**config.mk**
```make
export PLATFORM = ihp-sg13g2
export DESIGN_NAME = led_scan_sequencer
export DESIGN_NICKNAME = d
export VERILOG_FILES = /design/src/rtl/led_scan_sequencer.sv
export SDC_FILE = /design/constraint.sdc
export NUM_CORES = 1
export LEC_CHECK = 0
export ABC_AREA = 1
export BUFFER_PORTS_ARGS = -buffer_cell sg13g2_buf_2
export CELL_PAD_IN_SITES_DETAIL_PLACEMENT = 1
export CELL_PAD_IN_SITES_GLOBAL_PLACEMENT = 1
export CORE_ASPECT_RATIO = 0.5
export CORE_MARGIN = 20
export CORE_UTILIZATION = 35
export DETAILED_ROUTE_END_ITERATION = 12
export HOLD_SLACK_MARGIN = 0.1
export PLACE_DENSITY = 0.67
export RECOVER_POWER = 100
export SLEW_MARGIN = 5
export SYNTH_ARGS = -nofsm -noshare
export SYNTH_HDL_FRONTEND = slang
export SYNTH_SLANG_ARGS = --single-unit
```
**constraint.sdc**
```tcl
create_clock -name clk -period 1 [get_ports clk]
set_input_delay 0.2 -clock clk [delete_from_list [all_inputs] [get_ports clk]]
set_output_delay 0.2 -clock clk [all_outputs]
set_load 0.005 [all_outputs]
```
**src/rtl/led_scan_sequencer.sv**
```systemverilog
// LED matrix scan sequencer: shifts one row/plane of pixels, latches it,
// then displays it for a binary-weighted (BCM) number of ticks.
module led_scan_sequencer #(
    parameter int unsigned COLS       = 32,
    parameter int unsigned ROWS       = 16,
    parameter int unsigned PLANES     = 4,
    parameter int unsigned BASE_TICKS = 2,
    localparam int unsigned COL_W     = $clog2(COLS),
    localparam int unsigned ROW_W     = $clog2(ROWS),
    localparam int unsigned PL_W      = (PLANES > 1) ? $clog2(PLANES) : 1
) (
    input  logic             clk,
    input  logic             rst_i,
    input  logic             half_enb_i,
    input  logic             run_i,
    output logic             sclk_o,
    output logic             lat_o,
    output logic             blank_o,
    output logic [COL_W-1:0] col_o,
    output logic [ROW_W-1:0] row_o,
    output logic [PL_W-1:0]  plane_o,
    output logic [ROW_W-1:0] row_sel_o,
    output logic             frame_done_o
);

    // Longest display period sets the counter width.
    localparam int unsigned MAX_TICKS = BASE_TICKS << (PLANES - 1);
    localparam int unsigned CNT_W     = $clog2(MAX_TICKS + 1);

    typedef enum logic [2:0] {
        IDLE    = 3'd0,
        SCLK_LO = 3'd1,
        SCLK_HI = 3'd2,
        BLANK0  = 3'd3,
        BLANK1  = 3'd4,
        LATCH   = 3'd5,
        DISPLAY = 3'd6
    } state_t;

    state_t             state_q, state_d;
    logic [COL_W-1:0]   col_q, col_d;
    logic [ROW_W-1:0]   row_q, row_d;
    logic [PL_W-1:0]    plane_q, plane_d;
    logic [ROW_W-1:0]   row_sel_q, row_sel_d;
    logic [CNT_W-1:0]   cnt_q, cnt_d;
    logic               sclk_q, sclk_d;
    logic               lat_q, lat_d;
    logic               blank_q, blank_d;
    logic               fd_q, fd_d;

    // Next-state, counters and output decode of the next state.
    always_comb begin
        state_d   = state_q;
        col_d     = col_q;
        row_d     = row_q;
        plane_d   = plane_q;
        row_sel_d = row_sel_q;
        cnt_d     = cnt_q;
        fd_d      = 1'b0;

        case (state_q)
            IDLE: begin
                if (half_enb_i && run_i) begin
                    state_d = SCLK_LO;
                    col_d   = '0;
                    row_d   = '0;
                    plane_d = '0;
                end
            end
            SCLK_LO: begin
                if (half_enb_i) state_d = SCLK_HI;
            end
            SCLK_HI: begin
                if (half_enb_i) begin
                    if (col_q == COL_W'(COLS - 1)) begin
                        state_d = BLANK0;
                        col_d   = '0;
                    end else begin
                        col_d   = col_q + COL_W'(1);
                        state_d = SCLK_LO;
                    end
                end
            end
            BLANK0: begin
                if (half_enb_i) state_d = BLANK1;
            end
            BLANK1: begin
                if (half_enb_i) state_d = LATCH;
            end
            LATCH: begin
                if (half_enb_i) begin
                    row_sel_d = row_q;
                    cnt_d     = CNT_W'(BASE_TICKS) << plane_q;
                    state_d   = DISPLAY;
                end
            end
            DISPLAY: begin
                if (half_enb_i) begin
                    cnt_d = cnt_q - CNT_W'(1);
                    if (cnt_q == CNT_W'(1)) begin
                        if (plane_q != PL_W'(PLANES - 1)) begin
                            plane_d = plane_q + PL_W'(1);
                            state_d = SCLK_LO;
                        end else if (row_q != ROW_W'(ROWS - 1)) begin
                            plane_d = '0;
                            row_d   = row_q + ROW_W'(1);
                            state_d = SCLK_LO;
                        end else begin
                            plane_d = '0;
                            row_d   = '0;
                            fd_d    = 1'b1;
                            state_d = run_i ? SCLK_LO : IDLE;
                        end
                    end
                end
            end
            default: state_d = IDLE;
        endcase

        sclk_d  = (state_d == SCLK_HI);
        lat_d   = (state_d == LATCH);
        blank_d = (state_d == IDLE) || (state_d == BLANK1) || (state_d == LATCH);
    end

    // State and registered outputs with synchronous reset.
    always_ff @(posedge clk) begin
        if (rst_i) begin
            state_q   <= IDLE;
            col_q     <= '0;
            row_q     <= '0;
            plane_q   <= '0;
            row_sel_q <= '0;
            cnt_q     <= '0;
            sclk_q    <= 1'b0;
            lat_q     <= 1'b0;
            blank_q   <= 1'b1;
            fd_q      <= 1'b0;
        end else begin
            state_q   <= state_d;
            col_q     <= col_d;
            row_q     <= row_d;
            plane_q   <= plane_d;
            row_sel_q <= row_sel_d;
            cnt_q     <= cnt_d;
            sclk_q    <= sclk_d;
            lat_q     <= lat_d;
            blank_q   <= blank_d;
            fd_q      <= fd_d;
        end
    end

    assign sclk_o       = sclk_q;
    assign lat_o        = lat_q;
    assign blank_o      = blank_q;
    assign col_o        = col_q;
    assign row_o        = row_q;
    assign plane_o      = plane_q;
    assign row_sel_o    = row_sel_q;
    assign frame_done_o = fd_q;

endmodule

```
# Word level (Yosys, flattened, before mapping)
# Cells that the tools add are included.
# totals
regBits	27
elab_cells	83
input_bits	4
# classes
eq_ne	19
add_sub_neg	4
shifts	1
n_bitwise	3
n_reduce_logical	14
muxes	32
# ops
operator	count
two-way mux 5 bit	5
two-way mux 3 bit	8
case mux 3 bit (7 select lines)	1
two-way mux 4 bit	5
case mux 5 bit (2 select lines)	2
equality test 3 bit (second input constant)	5
!= test 2 bit (second input constant)	7
two-way mux 2 bit	5
equality test 3 x 2 -> 1 bit (second input constant)	3
case mux 4 bit (2 select lines)	1
logical NOT 3 bit	2
AND reduction 3 bit	2
nonzero test 2 bit	3
adder 5 x 1 -> 5 bit (second input constant)	1
equality test 5 x 1 -> 1 bit (second input constant)	1
equality test 5 bit (second input constant)	1
AND reduction 5 bit	1
OR reduction 5 bit	1
left shift 2 x 2 -> 5 bit (first input constant)	1
subtractor 5 x 1 -> 5 bit (second input constant)	1
adder 4 x 1 -> 4 bit (second input constant)	1
two-way mux 1 bit	4
!= test 4 bit (second input constant)	1
case mux 2 bit (2 select lines)	1
7 further kinds	10

# Logic depth before layout (Yosys ltp)
# Gate-level depths: netlist of the first run.
# logic_depth
word_depth	9
ltp_mapped	9
ltp_nobuf	9

# Worst setup path before layout of the first run
# Ideal clock, no wire load.
# synth_timing
path_type	flip-flop to flip-flop
start	register state_q[2]
end	register cnt_q[4]
setup_time_ps	124
path_buffers	1
t_required_ps	876
slack_ps	76
path_stages_with_launch	9
arrival_time_ps	800
path_cell_list	dfrbpq_1 > nand2_2 > nor2_2 > inv_2 > o21ai_1 > buf_4 > inv_4 > a21oi_1 > a21oi_1
# synth_between
elab_chain_len	3
# synth_rtl
item	line_no	text
from (decl)	40	state_t state_q, state_d;
from (signal assigned)	139	state_q <= state_d;
equality test 3 bit	61	case (state_q)
!= test 2 bit (no source line) or nonzero test 2 bit (tied branches)	n/a	
AND reduction 3 bit (no source line)	n/a	
to (signal assigned)	144	cnt_q <= cnt_d;
to (decl)	45	logic [CNT_W-1:0] cnt_q, cnt_d;
# Several ways; a longest one is shown, not always the timed one.
# A chain may end at the register's enable or synchronous reset.

# Final worst setup path of the first run
# layout_timing
start	register state_q[1]
end	register blank_q, in the netlist blank_o
# layout_between
elab_chain_len	6
# layout_rtl
item	line_no	text
two-way mux 3 bit	100	if (cnt_q == CNT_W'(1)) begin
two-way mux 3 bit	98	if (half_enb_i) begin
case mux 3 bit (7 select lines) *	61	
equality test 3 bit or logical NOT 3 bit (tied branches)	122	blank_d = (state_d == IDLE) || (state_d == BLANK1) || (state_d == LATCH);
logical OR 1 bit	122	
logical OR 1 bit *	122	
to (signal assigned)	147	blank_q <= blank_d;
to (decl)	48	logic blank_q, blank_d;
# Mark *: on every way between the ends. The rest lies on a longest branch, timed or not.

==> results of run 1 <==
[cell usage in the layout (no fill, tap or decap)]
cell      count
nor2b_1       1
buf_1        63
nor2_2        7
dfrbpq_1     22
inv_2         4
a22oi_1       1
nand2_2       8
nand2_1      30
buf_2         5
inv_1        22
nor2_1       16
buf_4         7
nor3_2        5
tiehi        27
nor2b_2       3
o21ai_1      14
inv_4         2
xnor2_1       3
buf_8         3
nor3_1        7
a21oi_1      20
a21o_1        1
dfrbpq_2      5
nand2b_1      3
nand3_1      11
and3_1        1
a21oi_2       4
[layout make-up]
| type | instances | share of cell area (%) |
|---|---|---|
| Inverter | 27 | 4.54 |
| Sequential cell | 27 | 36.6 |
| Clock buffer | 5 | 2.00 |
| Multi-Input combinational cell | 135 | 34.7 |
| Tie cell | 27 | 5.39 |
| Timing Repair Buffer | 73 | 16.6 |
| Clock inverter | 1 | 0.150 |
[state kept, by name, indices dropped and copies added, names as in the netlist]
register and cells:
cnt_q 5, state_q 3, col_o 5, lat_o 1, frame_done_o 1, row_sel_o 4
sclk_o 1, row_o 4, blank_o 1, plane_o 2
[worst max path at each step]
stage               startpoint  endpoint  slack (ns)  cells past startpoint
finish              state_q[1]   blank_o        0.01                      9
floorplan           state_q[2]  cnt_q[4]        0.08                      8
global route        state_q[1]  row_o[2]       -0.08                      7
CTS                 state_q[2]  row_o[0]      -0.005                      7
detailed placement  half_enb_i  col_o[1]       -0.06                      9
global placement    half_enb_i  col_o[1]       -0.04                      9
[repair_timing]
| item | 4_1_cts | 5_1_grt |
|---|---|---|
| pin swaps | 2 | 12 |
| resized for setup | 5 | 23 |
| setup endpoints to repair | 14 | 23 |
| setup buffers | 4 | 9 |
| endpoints found under the hold margin | 0 | 0 |
[report_power, final]
group,switching [mW],internal (mW),total [mW]
Clock,0.241,0.189,0.430
Combinational,0.0669,0.0382,0.105
Sequential,0.00533,1.46,1.47
[cells by family (layout without fill, tap and decap cells)]
logic type	Yosys count	after routing	share of synthesized area, %
simple gates	92	92	27.8
other cells	1	27	0.267
xor+xnor	3	3	1.60
flops	27	27	48.7
buf+inv	31	106	7.88
compound gates	40	40	13.8
[stage by stage]
stage	cell area, um^2	hold slack (ns)
floorplan	2910	0.259
global placement	3390	0.278
detailed placement	3390	0.282
CTS	3520	0.162
global route	3640	0.162
finish	3640	0.170
[routing by layer]
metal	track usage, %	share of wire [%]	vias to the layer above
Metal1	-	-	822
Metal2	11.2	53	620
Metal3	8.42	46	6
Metal4	0	0.32	0
Metal5	0	0	-
==> flow_metrics.py, run 1 <==
metrics = {
    "run_status": {
        "outcome": "finished clean",
    },
    "floorplan": {
        "coreArea_um2": 7050,
        "start_util_pct": 38.6,
        "well_tap_count": 0,
        "rows": 15,
        "pin_count": 23,
        "die_y_um": 102,
        "die_area_um2": 16800,
        "die_width_um": 165,
    },
    "routing": {
        "dr_wl_metal4_um": 19,
        "wl_um": 5880,
        "drt_iter0_drc": 41,
        "detailroute.via_count": 1448,
        "drtAntennaViolNets": 0,
        "wl_metal2_um": 3150,
        "drtPass1Iterations": 4,
        "dr_wl_metal3_um": 2720,
        "drc_errors": 0,
        "vias_per_cell": 4.91,
        "post_drt_wl_per_cell_um": 19.9,
    },
    "power": {
        "p_leak_nw": 194,
        "finalPower_mw": 2.00,
        "vdd.ir_drop.worst_v": 0.00563,
        "power_density_nw_per_um2": 551,
    },
    "synth": {
        "ys.flop_type": "dfrbpq_1",
        "synth_top_cell_by_area": "dfrbpq_1",
        "synth.top_cells.by_area": "dfrbpq_1, nand2_1, a21oi_1",
        "synthTopCellsByCount": "nand2_1, dfrbpq_1, a21oi_1, inv_1, nor2_1",
        "synth-seq-cells": 27,
        "synth_sequential_area_ratio_pct": 48.7,
        "synthCells": 194,
        "yosys.cell_types.count": 25,
        "yosysTopAreaCellShare_pct": 48.7,
        "postSynthAreaPerCell_um2": 14.0,
        "synth.most_common_cell": "nand2_1",
        "synth_area_um2": 2720,
        "yosys_warnings": 1,
    },
    "clock_network": {
        "cts.hold.buffers_added": 0,
        "path_clk_slew_ns": 0.05,
        "clock-sinks": 27,
        "cts_buffers": 5,
        "clock_path_buffers": 2,
        "cts_tree": "built",
        "clkLatencyLatePin_ns": 0.20,
        "cts-htree-levels": 2,
        "cts_root_buffer": "buf_4",
    },
    "placement": {
        "dpl.cell_count": 277,
        "dp_hpwl_um": 4600,
        "gp_congestion": 0.482,
        "io_buffers": 22,
        "post-place-ws_ns": -0.0618,
    },
    "run": {
        "maxCapViolations": 0,
    },
    "sta": {
        "grt_setup_unrepaired": "yes",
        "layout_setup_ws_ns": 0.0103,
        "slew_viol_final": 0,
        "maxSlewHeadroom_pct": 92.9,
        "hold_viol_final": 0,
        "drv_fanout": 0,
        "setup_violations": 0,
        "min_period_over_period_pct": 99.0,
        "maxClockFrequency_mhz": 1010,
        "worst-slew-pin-transition_ns": 0.177,
        "clock-skew-final_ns": 0.00755,
        "min_period_ns": 0.990,
        "final.setup.tns_ns": 0,
    },
    "worst_hold_path": {
        "hold_path.startpoint": "rst_i",
        "holdPathEnd": "row_o[2]",
        "hold_depth": 2,
        "hp-class": "input port to flop",
    },
    "cells_and_area": {
        "area_growth_pct": 33.8,
        "drive_gt1_share_pct": 18.0,
        "layout.nets": 300,
        "utilization_pct": 51.6,
        "diodes": 0,
        "fill_cells": 542,
        "seq_area_um2": 1330,
        "stdcell_count": 295,
        "multi_input_area_um2": 1260,
    },
    "worst_setup_path": {
        "criticalPathCategory": "flop to flop",
        "r2r-start": "state_q[1]",
        "cp_cell_sequence": "nand2_2 -> nor2_2 -> buf_2 -> nor2b_2 -> nand2_2 -> nand2_2 -> nand2_2 -> nand2_1 -> nand2_1",
        "cp.required_ns": 1.09,
        "cp_max_fo": 5,
        "startpoint_type": "flop",
        "crit_family": "simple AND/OR/NAND/NOR gates",
        "reg2reg_slack_ns": 0.01,
        "cp.arrival_ns": 1.08,
        "r2r_end": "blank_o",
        "r2r_cells": 9,
        "crit_path_top_delay_cell": "dfrbpq_2",
        "path_common_cell": "nand2_2",
        "crit_buf_inv": 1,
        "critPathMaxStageDelay_ns": 0.21,
        "endpoint_kind": "flop",
    },
    "grt": {
        "track_usage_pct": 4.85,
        "overflow": 0,
        "grt_pass1_vias": 1533,
        "grt_pass1_wl_um": 9420,
        "grt_max_degree": 9,
        "antenna_found_initial": 0,
    },
}
(Power assumes the default switching activity.)
==> run 2, diff against run 1 <==
--- a/config.mk
+++ b/config.mk
@@ -6,7 +6,7 @@
 export NUM_CORES = 1
 export LEC_CHECK = 0
 export ABC_AREA = 1
-export BUFFER_PORTS_ARGS = -buffer_cell sg13g2_buf_2
+export BUFFER_PORTS_ARGS = -buffer_cell sg13g2_buf_1
 export CELL_PAD_IN_SITES_DETAIL_PLACEMENT = 1
 export CELL_PAD_IN_SITES_GLOBAL_PLACEMENT = 1
 export CORE_ASPECT_RATIO = 0.5
@@ -16,7 +16,6 @@
 export HOLD_SLACK_MARGIN = 0.1
 export PLACE_DENSITY = 0.67
 export RECOVER_POWER = 100
-export SLEW_MARGIN = 5
 export SYNTH_ARGS = -nofsm -noshare
 export SYNTH_HDL_FRONTEND = slang
 export SYNTH_SLANG_ARGS = --single-unit
==> constraint.sdc (replaced) <==
create_clock -name clk -period 1.2 [get_ports clk]
set_input_delay 0.24 -clock clk [delete_from_list [all_inputs] [get_ports clk]]
set_output_delay 0.24 -clock clk [all_outputs]
set_load 0.005 [all_outputs]
==> flow_metrics.py, run 2 (synthesized netlist as in run 1, its figures left out) <==
metrics = {
    "run_status": {
        "outcome": "finished clean",
    },
    "grt": {
        "grt_pass1_wl_um": 8920,
        "track_usage_pct": 4.61,
        "antenna_found_initial": 0,
        "grt_pass1_vias": 1467,
        "grt_max_degree": 9,
        "overflow": 0,
    },
    "placement": {
        "post-place-ws_ns": 0.0468,
        "dpl.cell_count": 248,
        "gp_congestion": 0.480,
        "dp_hpwl_um": 4220,
        "placed_cell_area_um2": 3110,
        "io_buffers": 22,
    },
    "cells_and_area": {
        "layout_common_cells": "nand2_1, buf_1, inv_1, dfrbpq_1, tiehi",
        "design_area_um2": 3200,
        "diodes": 0,
        "area_growth_pct": 17.8,
        "layout.nets": 260,
        "utilization_pct": 45.4,
        "drive_gt1_share_pct": 7.84,
        "final_common_cell": "nand2_1",
        "stdcell_count": 255,
    },
    "floorplan": {
        "coreArea_um2": 7050,
        "die_area_um2": 16800,
        "well_tap_count": 0,
        "pin_count": 23,
        "die_y_um": 102,
        "rows": 15,
        "die_width_um": 165,
        "start_util_pct": 38.6,
    },
    "worst_setup_path": {
        "critPathMaxStageDelay_ns": 0.24,
        "crit_buf_inv": 3,
        "crit_path_top_delay_cell": "dfrbpq_1",
        "cp.required_ns": 1.28,
        "cp.arrival_ns": 1.15,
        "cp_max_fo": 8,
        "endpoint_kind": "flop",
        "cp_cell_sequence": "nand2_2 -> nor2_2 -> inv_1 -> o21ai_1 -> buf_8 -> inv_1 -> a21oi_1 -> a21oi_1",
        "startpoint_type": "flop",
        "criticalPathCategory": "flop to flop",
        "crit_family": "compound AO/OA/AOI/OAI gates",
        "reg2reg_slack_ns": 0.12,
    },
    "clock_network": {
        "clock-sinks": 27,
        "cts-htree-levels": 2,
        "clkLatencyLatePin_ns": 0.20,
        "cts_tree": "built",
        "path_clk_slew_ns": 0.05,
        "clock_path_buffers": 2,
        "cts_root_buffer": "buf_4",
        "cts_buffers": 5,
    },
    "routing": {
        "dr_wl_metal4_um": 32,
        "drtAntennaViolNets": 0,
        "wl_um": 5310,
        "wl_metal2_um": 2620,
        "dr_wl_metal3_um": 2650,
        "drc_errors": 0,
        "post_drt_wl_per_cell_um": 20.8,
        "detailroute.via_count": 1352,
        "vias_per_cell": 5.30,
        "drt_iter0_drc": 58,
        "drtPass1Iterations": 4,
    },
    "sta": {
        "drv_fanout": 0,
        "final.setup.tns_ns": 0,
        "layout_setup_ws_ns": 0.125,
        "setup_violations": 0,
        "hold_viol_final": 0,
        "slew_viol_final": 0,
        "min_period_over_period_pct": 89.6,
        "hold_ws_ns": 0.288,
        "min_period_ns": 1.08,
        "worst-slew-pin-transition_ns": 0.196,
        "maxClockFrequency_mhz": 930,
        "clock-skew-final_ns": 0.00631,
        "maxSlewHeadroom_pct": 92.2,
    },
    "power": {
        "power_density_nw_per_um2": 513,
        "finalPower_mw": 1.64,
        "p_leak_nw": 223,
        "vdd.ir_drop.worst_v": 0.00710,
    },
    "run": {
        "maxCapViolations": 0,
    },
    "worst_hold_path": {
        "hp-class": "flop to flop",
    },
}
-- run 2: path summary, 6_finish.rpt --
kind	cells past startpoint	endpoint	start
worst max-delay path	8	cnt_q[4]	state_q[1]
worst min-delay path	2	row_sel_o[1]	row_sel_o[1]
worst max register to register	8	cnt_q[4]	state_q[1]
worst min register to register	2	row_sel_o[1]	row_sel_o[1]
-- run 2: cell type report --
cell class	instances	area [um^2]
Tie cell	27	196
Clock buffer	5	72.6
Fill cell	531	3850
Timing Repair Buffer	33	265
Inverter	27	152
Multi-Input combinational cell	135	1190
Sequential cell	27	1320
Clock inverter	1	5.44
-- run 2: per-layer routing --
layer   part of all wire [%]  global-route usage (%)
Metal5                  0.13                       0
Metal4                  0.60                       0
Metal3                    50                    8.54
Metal2                    49                    9.99
-- run 2: tightest hold or removal path, delay by kind of cell (launching register included) --
kind                   cells  cell delay [ns]
AOI/OAI and AO/OA          1             0.05
buffers and inverters      1             0.03
DFF                        1             0.18
-- run 2: repair_timing --
item / CTS / global route
hold buffers: 0 / 0
setup buffers: 0 / 1
endpoints found under the setup margin: 0 / 5
resized for setup: 0 / 3
-- run 2: power breakdown --
| part | internal, mW | total (mW) | switching, mW |
|---|---|---|---|
| clock | 0.157 | 0.355 | 0.198 |
| sequential | 1.22 | 1.22 | 0.00426 |
| combinational | 0.0176 | 0.0661 | 0.0485 |
==> run 3, diff against run 2 <==
==> constraint.sdc (replaced) <==
create_clock -name clk -period 1.2 [get_ports clk]
set_input_delay 0.06 -clock clk [delete_from_list [all_inputs] [get_ports clk]]
set_output_delay 0.06 -clock clk [all_outputs]
set_load 0.005 [all_outputs]
==> flow_metrics.py, run 3 (synthesized netlist as in run 1, its figures left out) <==
metrics = {
    "worst_setup_path": {
        "startpoint_type": "flop",
        "critPathMaxStageDelay_ns": 0.24,
        "crit_path_top_delay_cell": "dfrbpq_1",
        "cp_cell_sequence": "nand2_2 -> nor2_2 -> buf_2 -> nand3_1 -> nand2_2 -> nand2_2 -> nand2_1 -> a21oi_1",
        "crit_buf_inv": 1,
        "crit_family": "simple AND/OR/NAND/NOR gates",
        "cp.required_ns": 1.27,
        "endpoint_kind": "flop",
        "criticalPathCategory": "flop to flop",
        "cp.arrival_ns": 1.16,
        "cp_max_fo": 8,
        "path_common_cell": "nand2_2",
    },
    "sta": {
        "worst-slew-pin-transition_ns": 0.242,
        "drv_fanout": 0,
        "clock-skew-final_ns": 0.00601,
        "min_period_ns": 1.09,
        "final.setup.tns_ns": 0,
        "maxClockFrequency_mhz": 917,
        "layout_setup_ws_ns": 0.110,
        "grt_setup_unrepaired": "no",
        "maxSlewHeadroom_pct": 90.3,
        "slew_viol_final": 0,
        "hold_viol_final": 0,
        "min_period_over_period_pct": 90.9,
        "setup_violations": 0,
    },
    "routing": {
        "drc_errors": 0,
        "drtPass1Iterations": 5,
        "wl_um": 5470,
        "detailroute.via_count": 1357,
        "vias_per_cell": 5.28,
        "drt_iter0_drc": 36,
        "drtAntennaViolNets": 0,
        "post_drt_wl_per_cell_um": 21.3,
    },
    "power": {
        "p_int_mw": 1.39,
        "power_density_nw_per_um2": 511,
        "switching_power_mw": 0.253,
        "power_frac_comb_pct": 4.0,
        "p_leak_nw": 223,
        "p_sw_share_pct": 15.4,
        "pwr-share-clk_pct": 21.7,
        "vdd.ir_drop.worst_v": 0.00637,
        "power_frac_seq_pct": 74.2,
    },
    "clock_network": {
        "clkLatencyLatePin_ns": 0.20,
        "path_clk_slew_ns": 0.05,
        "cts-htree-levels": 2,
        "clock_path_buffers": 2,
        "cts_root_buffer": "buf_4",
        "clock-sinks": 27,
        "cts_tree": "built",
        "cts_buffers": 5,
    },
    "cells_and_area": {
        "final_common_cell": "nand2_1",
        "diodes": 0,
        "layout.nets": 262,
        "drive_gt1_share_pct": 8.17,
        "area_growth_pct": 18.6,
        "utilization_pct": 45.7,
        "layout_common_cells": "nand2_1, buf_1, tiehi",
    },
    "worst_hold_path": {
        "hp-class": "input port to flop",
    },
    "floorplan": {
        "die_area_um2": 16800,
        "die_width_um": 165,
        "die_y_um": 102,
        "well_tap_count": 0,
        "coreArea_um2": 7050,
        "rows": 15,
        "pin_count": 23,
        "start_util_pct": 38.6,
    },
    "run": {
        "maxCapViolations": 0,
    },
    "placement": {
        "gp_congestion": 0.481,
        "dp_hpwl_um": 4450,
        "io_buffers": 22,
        "post-place-ws_ns": 0.0444,
    },
    "grt": {
        "track_usage_pct": 4.72,
        "overflow": 0,
        "grt_max_degree": 9,
        "grt_pass1_vias": 1486,
        "antenna_found_initial": 0,
        "grt_pass1_wl_um": 9190,
    },
    "run_status": {
        "outcome": "finished clean",
    },
}
[run 3: timing repair]
| action | CTS | global route |
|---|---|---|
| setup buffers | 0 | 1 |
| endpoints found under the hold margin | 4 | 0 |
| gates resized for setup | 0 | 4 |
| hold buffers | 1 | 0 |
| endpoints found under the setup margin | 0 | 16 |
[run 3: path summary, 6_finish.rpt]
check / slack (ns) / depth (start not counted) / to / start
worst max-delay path: 0.11 / 8 / row_o[3] / state_q[1]
worst min-delay path: 0.18 / 5 / cnt_q[0] / half_enb_i
worst max register to register: 0.11 / 8 / row_o[3] / state_q[1]
worst min register to register: 0.29 / 2 / row_sel_o[1] / row_sel_o[1]
[run 3: worst reg2reg max path, stage delays in order (launching register included)]
cell and delay (ns):
dfrbpq_1 0.24, nand2_2 0.08, nor2_2 0.07, buf_2 0.13
nand3_1 0.13, nand2_2 0.10, nand2_2 0.10, nand2_1 0.05
a21oi_1 0.06
[run 3: final cells by class]
class                           instances  area [um^2]
Clock buffer                            5         72.6
Multi-Input combinational cell        135         1180
Tie cell                               27          196
Fill cell                             525         3830
Clock inverter                          1         5.44
Sequential cell                        27         1320
Timing Repair Buffer                   35          281
Inverter                               27          160
[run 3: metrics by stage]
step	hold slack, ns	instance area (um^2)	std cells	power, mW
floorplan	0.119	2910	220	1.28
global placement	0.277	3090	249	1.30
detailed placement	0.276	3090	249	1.30
CTS	0.180	3190	256	1.66
global route	0.200	3220	257	1.71
finish	0.184	3220	257	1.65
[run 3: power groups by stage]
stage | registers (mW) | clock network, mW | logic, mW
after global placement | 1.24 | 0 | 0.0632
after detailed placement | 1.24 | 0 | 0.0640
after global routing | 1.22 | 0.412 | 0.0775
after floorplan | 1.24 | 0 | 0.0442
final | 1.22 | 0.358 | 0.0666
after CTS | 1.22 | 0.378 | 0.0661
[run 3: routing by layer]
metal   global-route usage [%]  wire length, um  vias up
Metal5                       0               31        -
Metal3                    8.50             2640       14
Metal2                    10.5             2760      599
Metal4                       0               44        2
Metal1                       -                -      742
